### src/rtl/rs_syndrome_serial.sv
// Symbol-serial Reed-Solomon syndrome calculator over GF(2^SYMBOL_WIDTH).
// Each accepted symbol (highest degree first) is Horner-accumulated into NSYM
// accumulators, one per root alpha^(FCR+j). When the N-th symbol arrives, the
// complete syndrome vector is registered into a single output beat. That beat
// is held under a valid/ready handshake.
//
// Handshake semantics (both ports): a transfer happens on a rising clock edge
// where valid and ready are both 1. A producer holding valid=1 keeps its data
// stable until that transfer. o_in_ready drops only while the final symbol of
// a codeword would overwrite an output beat that has not been consumed yet.
module rs_syndrome_serial #(
  parameter int          SYMBOL_WIDTH = 8,
  parameter int          N            = 18,
  parameter int          NSYM         = 2,
  parameter int unsigned PRIM_POLY    = 'h11D,
  parameter int          FCR          = 1
) (
  input  logic                         clk,
  input  logic                         rst_n,
  input  logic                         i_flush,
  input  logic                         i_in_valid,
  output logic                         o_in_ready,
  input  logic [SYMBOL_WIDTH-1:0]      i_in_sym,
  input  logic                         i_in_last,
  output logic                         o_out_valid,
  input  logic                         i_out_ready,
  output logic [NSYM*SYMBOL_WIDTH-1:0] o_syn,
  output logic                         o_syn_nonzero,
  output logic                         o_frame_err
);

  localparam int SW = SYMBOL_WIDTH;
  localparam int CW = (N > 1) ? $clog2(N) : 1;
  localparam logic [SW-1:0] POLY_LO   = SW'(PRIM_POLY);
  localparam logic [CW-1:0] LAST_IDX  = CW'(N - 1);

  // GF(2^m) multiply. When b is an elaboration-time constant, this reduces to
  // a pure XOR network over the bits of a.
  function automatic logic [SW-1:0] gf_mul(input logic [SW-1:0] a,
                                           input logic [SW-1:0] b);
    logic [SW-1:0] p;
    logic [SW-1:0] x;
    p = '0;
    x = a;
    for (int i = 0; i < SW; i++) begin
      if (b[i]) p = p ^ x;
      x = x[SW-1] ? ((x << 1) ^ POLY_LO) : (x << 1);
    end
    return p;
  endfunction

  // alpha^e with alpha = x (0x02), evaluated at elaboration.
  function automatic logic [SW-1:0] gf_pow_alpha(input int e);
    logic [SW-1:0] r;
    r = SW'(1);
    for (int i = 0; i < e; i++) r = gf_mul(r, SW'(2));
    return r;
  endfunction

  logic [CW-1:0]      r_count;
  logic [NSYM*SW-1:0] r_acc;
  logic               r_err_sticky;
  logic [NSYM*SW-1:0] r_syn;
  logic               r_syn_nonzero;
  logic               r_frame_err;
  logic               r_out_valid;

  logic [NSYM*SW-1:0] w_acc_next;
  logic               w_last;
  logic               w_beat;
  logic               w_final;

  // One Horner step per root: acc_j * alpha^(FCR+j) + symbol.
  for (genvar j = 0; j < NSYM; j++) begin : g_root
    localparam logic [SW-1:0] ROOT = gf_pow_alpha(FCR + j);
    assign w_acc_next[j*SW +: SW] = gf_mul(r_acc[j*SW +: SW], ROOT) ^ i_in_sym;
  end

  assign w_last     = (r_count == LAST_IDX);
  assign o_in_ready = ~(w_last & r_out_valid & ~i_out_ready);
  assign w_beat     = i_in_valid & o_in_ready;
  // A flush in the same cycle drops the symbol, so it can never complete a codeword.
  assign w_final    = w_beat & w_last & ~i_flush;

  // Accumulators, symbol counter and early-in_last tracker for the codeword in flight.
  always_ff @(posedge clk or negedge rst_n) begin
    if (!rst_n) begin
      r_count      <= '0;
      r_acc        <= '0;
      r_err_sticky <= 1'b0;
    end else if (i_flush) begin
      r_count      <= '0;
      r_acc        <= '0;
      r_err_sticky <= 1'b0;
    end else if (w_beat) begin
      if (w_last) begin
        r_count      <= '0;
        r_acc        <= '0;
        r_err_sticky <= 1'b0;
      end else begin
        r_count <= r_count + CW'(1);
        r_acc   <= w_acc_next;
        if (i_in_last) r_err_sticky <= 1'b1;
      end
    end
  end

  // Output beat: load on the final symbol, hold until consumed, reload in place if both coincide.
  always_ff @(posedge clk or negedge rst_n) begin
    if (!rst_n) begin
      r_syn         <= '0;
      r_syn_nonzero <= 1'b0;
      r_frame_err   <= 1'b0;
      r_out_valid   <= 1'b0;
    end else if (w_final) begin
      r_syn         <= w_acc_next;
      r_syn_nonzero <= |w_acc_next;
      r_frame_err   <= r_err_sticky | ~i_in_last;
      r_out_valid   <= 1'b1;
    end else if (r_out_valid & i_out_ready) begin
      r_out_valid   <= 1'b0;
    end
  end

  assign o_syn         = r_syn;
  assign o_syn_nonzero = r_syn_nonzero;
  assign o_frame_err   = r_frame_err;
  assign o_out_valid   = r_out_valid;

endmodule
### config.mk
export PLATFORM = ihp-sg13g2
export DESIGN_NAME = rs_syndrome_serial
export DESIGN_NICKNAME = d
export VERILOG_FILES = /design/src/rtl/rs_syndrome_serial.sv
export SDC_FILE = /design/constraint.sdc
export NUM_CORES = 1
export LEC_CHECK = 0
export BUFFER_PORTS_ARGS = -buffer_cell sg13g2_buf_4
export CAP_MARGIN = 20
export CORE_AREA = 18 18 110 113
export DETAILED_ROUTE_END_ITERATION = 8
export DIE_AREA = 0 0 128 131
export GPL_TIMING_DRIVEN = 0
export HOLD_SLACK_MARGIN = 0.08
export PLACE_DENSITY = 0.73
export SYNTH_ARGS = -nofsm -noshare
export SYNTH_HDL_FRONTEND = slang
export SYNTH_SLANG_ARGS = --single-unit
### constraint.sdc
create_clock -name clk -period 1.41 [get_ports clk]
set_input_delay 0.282 -clock clk [delete_from_list [all_inputs] [get_ports clk]]
set_output_delay 0.282 -clock clk [all_outputs]
set_load 0.05 [all_outputs]
==> run_results.csv, run 1 <==
group,metric,value,unit
global_routing,grt_pass1_vias,1691,
timing,fmax,749,MHz
timing,setup_viol,0,
final_layout,drive_gt1_share,23.5,%
final_layout,area_growth,20.8,%
timing,whs,0.242,ns
routing,drc,0,
placed_design,place_hpwl,5410,um
clocking,cts_htree_levels,3,
routing,ant_nets,0,
critical_path,crit_path_top_delay_cell,"or4_1",
routing,totalWireLength,7100,um
final_layout,fillers,468,
timing,fin_crit,1.33,ns
critical_path,cpPeakStageDelay,0.24,ns
critical_path,cp.arrival,1.45,ns
routing,num_vias,1551,
power,power,0.00276,W
critical_path,cp_top_family,"simple AND/OR/NAND/NOR gates",
timing,tightest_slew,0.245,ns
timing,hold_violations,0,
global_routing,track_usage,6.28,%
power,power_density,624,mW/mm^2
critical_path,cp_max_fo,8,
power,p_leak,271,nW
routing,wl_per_cell,27.9,um
critical_path,critPathLaunchType,"flop",
clocking,clock_latency,0.23,ns
synth,synth.avg_cell_area,19.2,um^2
synth,synth_cells,191,
global_routing,antenna_found_initial,0,
final_layout,fin_cells,255,
floorplanning,die_h,131,um
timing,setup-tns-final,0,ns
critical_path,crit_chain,"nand2b_1 -> or4_1 -> a21oi_2 -> buf_8 -> buf_2 -> nor3_1 -> a21o_1",
synth,yosysSeqAreaShare,54.8,%
synth,ys_warn_count,1,
routing,viasPerCell,6.08,
clocking,clockBufferDepth,2,
final_layout,final_common_cell,"buf_4",
floorplanning,die-area,0.0168,mm^2
hold_path,hold_class,"input pin to flop",
floorplanning,die_x,128,um
global_routing,grt.overflow.total,0,
final_layout,antenna_cells,0,
routing,firstDrtPassIters,4,
critical_path,required,1.52,ns
floorplanning,rows,24,
critical_path,crit_buf_inv,2,
placed_design,place_congestion,0.460,
clocking,clock_sinks,41,
synth,syn_nets,205,
synth,synth_area,0.00367,mm^2
timing,finClkSkew,0.00411,ns
final_layout,multi_input_area,0.00151,mm^2
placed_design,io_buffers,32,
critical_path,crit_type,"flop to flop",
critical_path,crit_path_end_kind,"flop",
critical_path,reg2reg_setup_slack,0.08,ns
synth,ys_types,28,
final_layout,layout.nets,264,
timing,drv_slew,0,
floorplanning,ioPinCount,34,
routing,drt_iter0_drc,95,
floorplanning,n_tap_cell,0,
global_routing,grt_pass1_wl,11200,um
final_layout,final_cell_mix,"42 x buf_4, 40 x dfrbpq_1, 25 x nand2_1",
clocking,root_buffer,"buf_4",
placed_design,dp_cells,238,
synth,synth_flop_cell,"dfrbpq_1",
floorplanning,start_util,44.1,%
timing,drv_fanout,0,
global_routing,grt_max_degree,9,
synth,synth-seq-cells,41,
power,max-vdd-ir-drop,4.83,mV
timing,finalCritPeriodShare,94.6,%
outcome,run_status,"completed",
clocking,cts_made_buffers,9,
run,cap_violations,0,
floorplanning,core_region_area,0.00832,mm^2
clocking,cts_tree,"done",
final_layout,register_area,0.00201,mm^2
timing,slew_headroom,90.2,%
clocking,clk_pin_slew_worst_paths,0.04,ns
cells in the mapped netlist, types with 3 or more instances:
library cell  instances  area, um^2
mux2_1                7         127
nor2_1                6        43.5
a21oi_1               4        36.3
nand3_1               5        45.4
or3_1                 4        50.8
o21ai_1              17         154
a21o_1               13         165
xor2_1                5        72.6
dfrbpq_1             41        2010
buf_2                 4        36.3
nand4_1               4        43.5
nand2_1              25         181
xnor2_1              22         319
nor3_1               11        99.8
buf_8                 3        70.8
final cells by class:
| class | instances | share of cell area [%] |
|---|---|---|
| clock inverters | 7 | 0.860 |
| flip-flops and latches | 41 | 45.4 |
| multi-input cells | 138 | 34.1 |
| repair buffers | 48 | 13.3 |
| plain buffers | 10 | 3.11 |
| inverters | 2 | 0.246 |
| clock buffers | 9 | 2.95 |
metrics by stage:
step	worst slack (ns)	instance area (um^2)	util, %
after floorplan	0.0286	3670	-
after global placement	0.110	4130	49.7
after detailed placement	-0.134	4240	51.0
after CTS	0.00514	4410	53.0
after global routing	-0.00230	4430	53.3
final	0.0756	4430	53.3
flip-flops by register name (all words and copies together) (netlist names):
signal	cells
r_err_sticky	1
r_count	5
o_syn_nonzero	1
o_syn	16
r_acc	16
o_out_valid	1
o_frame_err	1
power by group:
part | switching, W | internal (W)
registers | 0.0000711 | 0.00173
logic | 0.000239 | 0.000202
clock network | 0.000275 | 0.000249
layer usage:
| layer | vias to the layer above | routed length (um) | GRT usage (%) |
|---|---|---|---|
| Metal5 | - | 0 | 0 |
| Metal1 | 812 | - | - |
| Metal3 | 16 | 3000 | 9.39 |
| Metal2 | 723 | 4020 | 16.4 |
| Metal4 | 0 | 79 | 0 |
worst min-delay path, cell delays in order:
cell	delay, ns
buf_4	0.06
a21oi_1	0.06
a21oi_1	0.03
worst paths after layout:
| kind | to | from | cells past startpoint |
|---|---|---|---|
| setup / recovery | r_acc[9] | r_count[1] | 7 |
| hold / removal | r_err_sticky | i_in_last | 3 |
| setup reg to reg | r_acc[9] | r_count[1] | 7 |
| hold reg to reg | o_syn[9] | o_syn[9] | 2 |
| max in group asynchronous | r_count[0] | rst_n | 4 |
| min in group asynchronous | r_err_sticky | rst_n | 2 |
kinds of logic (layout without fill, tap and decap cells):
kind of cell / Yosys count / after routing / synth area share, %
and+or+nand+nor: 67 / 67 / 16.4
AOI/OAI and AO/OA: 37 / 37 / 10.7
xor gates and xnor gates: 27 / 27 / 10.7
buffers and inverters: 12 / 76 / 4.01
muxes: 7 / 7 / 3.46
DFF: 41 / 41 / 54.8
repair_timing:
item	4_1_cts	5_1_grt
hold buffers	0	0
pin swaps	1	2
setup buffers	0	1
setup endpoints to repair	9	28
resized for setup	1	7
(Power assumes the default switching activity.)
==> inputs of run 2 (changes only) <==
Settings changed: ABC_AREA set to 0, RECOVER_POWER set to 100, SETUP_SLACK_MARGIN set to 0.3.
==> run 2 against run 1 <==
Sequential share of layout area decreased by 2.2 points. Cell count increased by 9.0%. First-iteration DRC count increased by 34%. Hold slack improved by 0.0086 ns. Clock skew increased by 0.0026 ns. Count of clock-buffer cells in the layout unchanged. Critical path depth unchanged. Global-route usage about the same. Die area unchanged. Register-to-register slack improved by 0.08 ns. Critical path type unchanged. Critical endpoint unchanged. Largest power group unchanged. Highest routed layer unchanged.
==> run_results.csv, run 2 (same netlist as run 1, synthesis figures left out) <==
group,metric,value,unit
outcome,run_status,"completed",
clocking,clk_pin_slew_worst_paths,0.05,ns
routing,totalWireLength,7700,um
timing,drv_fanout,0,
critical_path,reg2reg_setup_slack,0.16,ns
global_routing,grt_use_metal3,9.87,%
critical_path,cp_num_cells,7,
power,p_leak,256,nW
routing,drt_iter0_drc,127,
placed_design,dpl-instance-area,0.00429,mm^2
routing,firstDrtPassIters,4,
timing,slew_headroom,89.8,%
floorplanning,start_util,44.1,%
floorplanning,n_tap_cell,0,
clocking,hold_buffers,0,
placed_design,io_buffers,32,
floorplanning,die_h,131,um
timing,rsz0062_at_grt,"true",
final_layout,final_cell_mix,"54 x buf_1, 38 x dfrbpq_1, 22 x xnor2_1, 22 x nand2_1, 20 x buf_4",
final_layout,layout.nets,287,
routing,viasPerCell,6.19,
final_layout,antenna_cells,0,
global_routing,antenna_found_initial,0,
critical_path,crit_start,"r_count[2]",
final_layout,area_growth,27.4,%
global_routing,track_usage,6.33,%
clocking,root_buffer,"buf_4",
clocking,clock_sinks,41,
global_routing,use_metal2,15.7,%
routing,wl_metal4,228,um
power,power,0.00280,W
final_layout,drive_gt1_share,18.0,%
timing,setup_viol,0,
critical_path,endpoint,"r_acc[9]",
critical_path,crit_path_top_delay_cell,"or4_2",
timing,finClkSkew,0.00672,ns
global_routing,grt_pass1_wl,11300,um
routing,ant_nets,0,
hold_path,hold_class,"input pin to flop",
floorplanning,core_region_area,0.00832,mm^2
clocking,clock_latency,0.23,ns
clocking,cts_htree_levels,3,
timing,tightest_slew,0.256,ns
global_routing,grtUsagemetal4,0.329,%
power,max-vdd-ir-drop,4.75,mV
routing,route.metal3.wl,3240,um
floorplanning,ioPinCount,34,
timing,hold_violations,0,
clocking,cts_made_buffers,9,
routing,num_vias,1721,
timing,setup-tns-final,0,ns
timing,fmax,797,MHz
global_routing,grt_busiest_layer,"Metal2",
floorplanning,die_x,128,um
placed_design,place_hpwl,5520,um
critical_path,cp.arrival,1.37,ns
global_routing,grt.overflow.total,0,
critical_path,crit_path_end_kind,"flop",
final_layout,final_common_cell,"buf_1",
clocking,cts_tree,"done",
timing,fin_crit,1.25,ns
critical_path,r2r-start,"r_count[2]",
final_layout,design_area,0.00467,mm^2
global_routing,grt_pass1_vias,1717,
routing,metal2_length,4230,um
placed_design,place_congestion,0.498,
critical_path,r2r_cells,7,
clocking,clockBufferDepth,2,
critical_path,cpPeakStageDelay,0.27,ns
power,power_density,600,mW/mm^2
run,cap_violations,0,
critical_path,cp_max_fo,8,
routing,drc,0,
critical_path,required,1.53,ns
floorplanning,rows,24,
global_routing,grt_max_degree,9,
critical_path,crit_type,"flop to flop",
critical_path,crit_chain,"nand2b_2 -> or4_2 -> a21oi_2 -> buf_1 -> buf_2 -> nor3_1 -> a21o_1",
timing,finalCritPeriodShare,89.0,%
critical_path,crit_buf_inv,2,
routing,wl_per_cell,27.7,um
critical_path,cp_top_family,"simple AND/OR/NAND/NOR gates",
timing,drv_slew,0,
critical_path,rr_endpoint,"r_acc[9]",
critical_path,critPathLaunchType,"flop",
floorplanning,die-area,0.0168,mm^2
==> run 2: per-layer routing <==
metal | up-vias | share of wire (%)
Metal2 | 824 | 55
Metal1 | 864 | -
Metal3 | 33 | 42
Metal5 | - | 0
Metal4 | 0 | 3.0
==> run 2: metrics by stage <==
stage	setup slack, ns	util, %	instances	hold slack [ns]
2_1_floorplan	0.153	-	191	0.261
3_3_place_gp	0.127	50.4	223	0.273
3_5_place_dp	-0.165	51.6	237	0.279
4_1_cts	0.184	57.4	266	0.249
5_1_grt	0.0844	56.2	278	0.245
6_report	0.156	56.2	278	0.250
==> run 2: how the worst min path moves through the flow <==
stage	from	end	slack (ns)	cells past startpoint
global placement	r_err_sticky	r_err_sticky	0.27	2
CTS	i_in_last	r_err_sticky	0.25	3
finish	i_in_last	r_err_sticky	0.25	3
detailed placement	o_frame_err	o_frame_err	0.28	2
global route	i_flush	r_count[4]	0.24	3
floorplan	r_err_sticky	r_err_sticky	0.26	2
==> run 2: area by class of cell <==
class	instances	area, um^2
fill	454	3650
sequential	41	2010
multi-input combinational	138	1560
timing repair buffer	71	826
clock buffer	9	131
buffer	10	94.3
clock inverter	7	38.1
inverter	2	10.9
==> run 2: worst min-delay path, stage by stage <==
cell	delay [ns]
buf_4	0.06
a21oi_1	0.07
a21oi_1	0.04
==> run 2: what timing repair did <==
| action | in CTS | in global routing |
|---|---|---|
| pin swaps | 13 | 12 |
| endpoints found under the setup margin | 35 | 35 |
| cloned | 0 | 0 |
| gates resized for setup | 32 | 24 |
| setup buffers | 13 | 12 |
==> run 2: power by group <==
part,internal [W],switching (W)
registers,0.00173,0.0000665
logic,0.000214,0.000260
clock network,0.000249,0.000285
total,0.00219,0.000611
==> inputs of run 3 (changes only) <==
Settings changed: REMOVE_ABC_BUFFERS set to 1.
==> run 3 against run 2 <==
Total power rose by 1.4%. Non-clock buffer count rose by 13. Routed wire length rose by 6.5%. Via count rose by 5.1%. Global-route usage fell by 0.12 points. Register-to-register slack got worse by 0.09 ns. Die area did not move. Maximum frequency fell by 6.9%. Critical path depth rose by 2. Clock power fell by 1%. First-iteration DRC count rose by 7.9%. Count of clock-buffer cells in the layout did not move.
==> run_results.csv, run 3 (same netlist as run 1, synthesis figures left out) <==
group,metric,value,unit
outcome,run_status,"completed",
final_layout,final_cell_mix,"63 x buf_1, 35 x dfrbpq_1, 22 x xnor2_1, 22 x buf_4, 20 x nand2_1",
floorplanning,start_util,44.1,%
global_routing,grt_pass1_wl,11100,um
floorplanning,rows,24,
power,power_density,570,mW/mm^2
routing,firstDrtPassIters,4,
floorplanning,die-area,0.0168,mm^2
critical_path,crit_type,"flop to flop",
critical_path,crit_chain,"nand2b_1 -> buf_1 -> nor3_1 -> nand4_1 -> buf_2 -> buf_8 -> buf_16 -> buf_1 -> o21ai_1",
power,p_comb_share,17.7,%
clocking,cts_made_buffers,9,
timing,hold_violations,0,
floorplanning,core_region_area,0.00832,mm^2
routing,drc,0,
timing,drv_fanout,0,
timing,tightest_slew,0.248,ns
power,p_sw_share,22.3,%
power,clock_power_share,18.6,%
routing,viasPerCell,6.21,
power,power,0.00284,W
timing,setup_viol,0,
power,max-vdd-ir-drop,2.68,mV
timing,rsz0062_at_grt,"true",
critical_path,cp_num_cells,9,
clocking,clock_latency,0.23,ns
routing,wl_metal4,339,um
final_layout,final_common_cell,"buf_1",
final_layout,antenna_cells,0,
routing,num_vias,1808,
floorplanning,n_tap_cell,0,
clocking,clk_pin_slew_worst_paths,0.04,ns
timing,slew_headroom,90.1,%
routing,wl_per_cell,28.2,um
critical_path,crit_path_top_delay_cell,"nand4_1",
timing,finalCritPeriodShare,95.5,%
placed_design,io_buffers,33,
critical_path,crit_buf_inv,5,
clocking,cts_htree_levels,3,
global_routing,grt_pass1_vias,1706,
run,cap_violations,0,
critical_path,cp.arrival,1.45,ns
routing,ant_nets,0,
clocking,clock_sinks,41,
power,pwr-share-seq,63.7,%
routing,drt_iter0_drc,137,
floorplanning,die_x,128,um
clocking,clockBufferDepth,2,
critical_path,critPathLaunchType,"flop",
critical_path,required,1.51,ns
critical_path,r2r_cells,9,
global_routing,antenna_found_initial,0,
hold_path,min_path_cells,3,
timing,fmax,742,MHz
critical_path,cp_top_family,"buffers and inverters",
final_layout,layout.nets,300,
floorplanning,die_h,131,um
hold_path,hold_class,"input pin to flop",
critical_path,crit_path_end_kind,"flop",
timing,drv_slew,0,
critical_path,cp_max_fo,7,
power,p_int,0.00221,W
clocking,root_buffer,"buf_4",
power,switching_power,0.000633,W
final_layout,area_growth,36.0,%
timing,whs,0.243,ns
clocking,cts_tree,"done",
floorplanning,ioPinCount,34,
global_routing,grt.overflow.total,0,
placed_design,place_congestion,0.474,
critical_path,cpPeakStageDelay,0.25,ns
timing,fin_crit,1.35,ns
final_layout,drive_gt1_share,22.7,%
routing,totalWireLength,8200,um
timing,finClkSkew,0.00602,ns
power,p_leak,248,nW
placed_design,place_hpwl,4900,um
routing,top_layer_used,"Metal4",
timing,setup-tns-final,0,ns
routing,route.metal3.wl,3410,um
global_routing,track_usage,6.21,%
critical_path,crit_top_cell,"buf_1",
global_routing,grt_max_degree,9,
routing,metal2_length,4450,um
[run 3: cell count changes in the layout (fill, tap and decap cells not counted), sizes merged]
cell         before  now
buf              89  103
dlygate4sd2       1    0
[run 3: per-stage QoR]
| stage | cells | instance area [um^2] | setup WS, ns | utilization (%) |
|---|---|---|---|---|
| 6_report | 291 | 4990 | 0.0629 | 59.9 |
| 5_1_grt | 291 | 4990 | 0.0121 | 59.9 |
| 4_1_cts | 261 | 4720 | 0.190 | 56.7 |
| 3_5_place_dp | 234 | 4150 | -0.173 | 50.0 |
| 3_3_place_gp | 214 | 4010 | -0.976 | 48.2 |
| 2_1_floorplan | 181 | 3530 | -0.434 | - |
[run 3: area by class of cell]
class	count	area, um^2
clock buffer	9	131
multi-input combinational	138	1610
sequential	41	2020
inverter	2	10.9
timing repair buffer	94	1170
clock inverter	7	38.1
fill	415	3330
[run 3: worst min-delay path, stage by stage]
cell     delay (ns)
buf_4          0.06
a21oi_2        0.07
a21oi_2        0.03
[run 3: what timing repair did]
action / in CTS / in global routing
endpoints found under the hold margin: 0 / 0
resized for setup: 43 / 28
setup buffers: 11 / 30
pin swaps: 12 / 12
hold buffers: 0 / 0
endpoints found under the setup margin: 36 / 35
[run 3: metal layers]
layer,vias up,GRT usage (%)
Metal1,891,-
Metal2,858,15.5
Metal3,59,9.74
Metal4,0,0.110
Metal5,-,0
[run 3: final timing paths]
| check | from | endpoint | slack [ns] |
|---|---|---|---|
| min in group asynchronous | rst_n | r_acc[4] | 0.47 |
| max reg2reg | r_count[4] | o_syn[5] | 0.06 |
| max | r_count[4] | o_syn[5] | 0.06 |
| max in group asynchronous | rst_n | o_syn[0] | 0.62 |
| min reg2reg | o_syn[11] | o_syn[11] | 0.28 |
| min | i_in_last | r_err_sticky | 0.24 |
[run 3: power groups by stage]
stage / Sequential, W / Combinational (W) / Clock [W]
final: 0.00181 / 0.000503 / 0.000529
after global routing: 0.00182 / 0.000537 / 0.000588
after CTS: 0.00180 / 0.000469 / 0.000537
after detailed placement: 0.00182 / 0.000413 / 0
after global placement: 0.00182 / 0.000394 / 0
after floorplan: 0.00183 / 0.000258 / 0
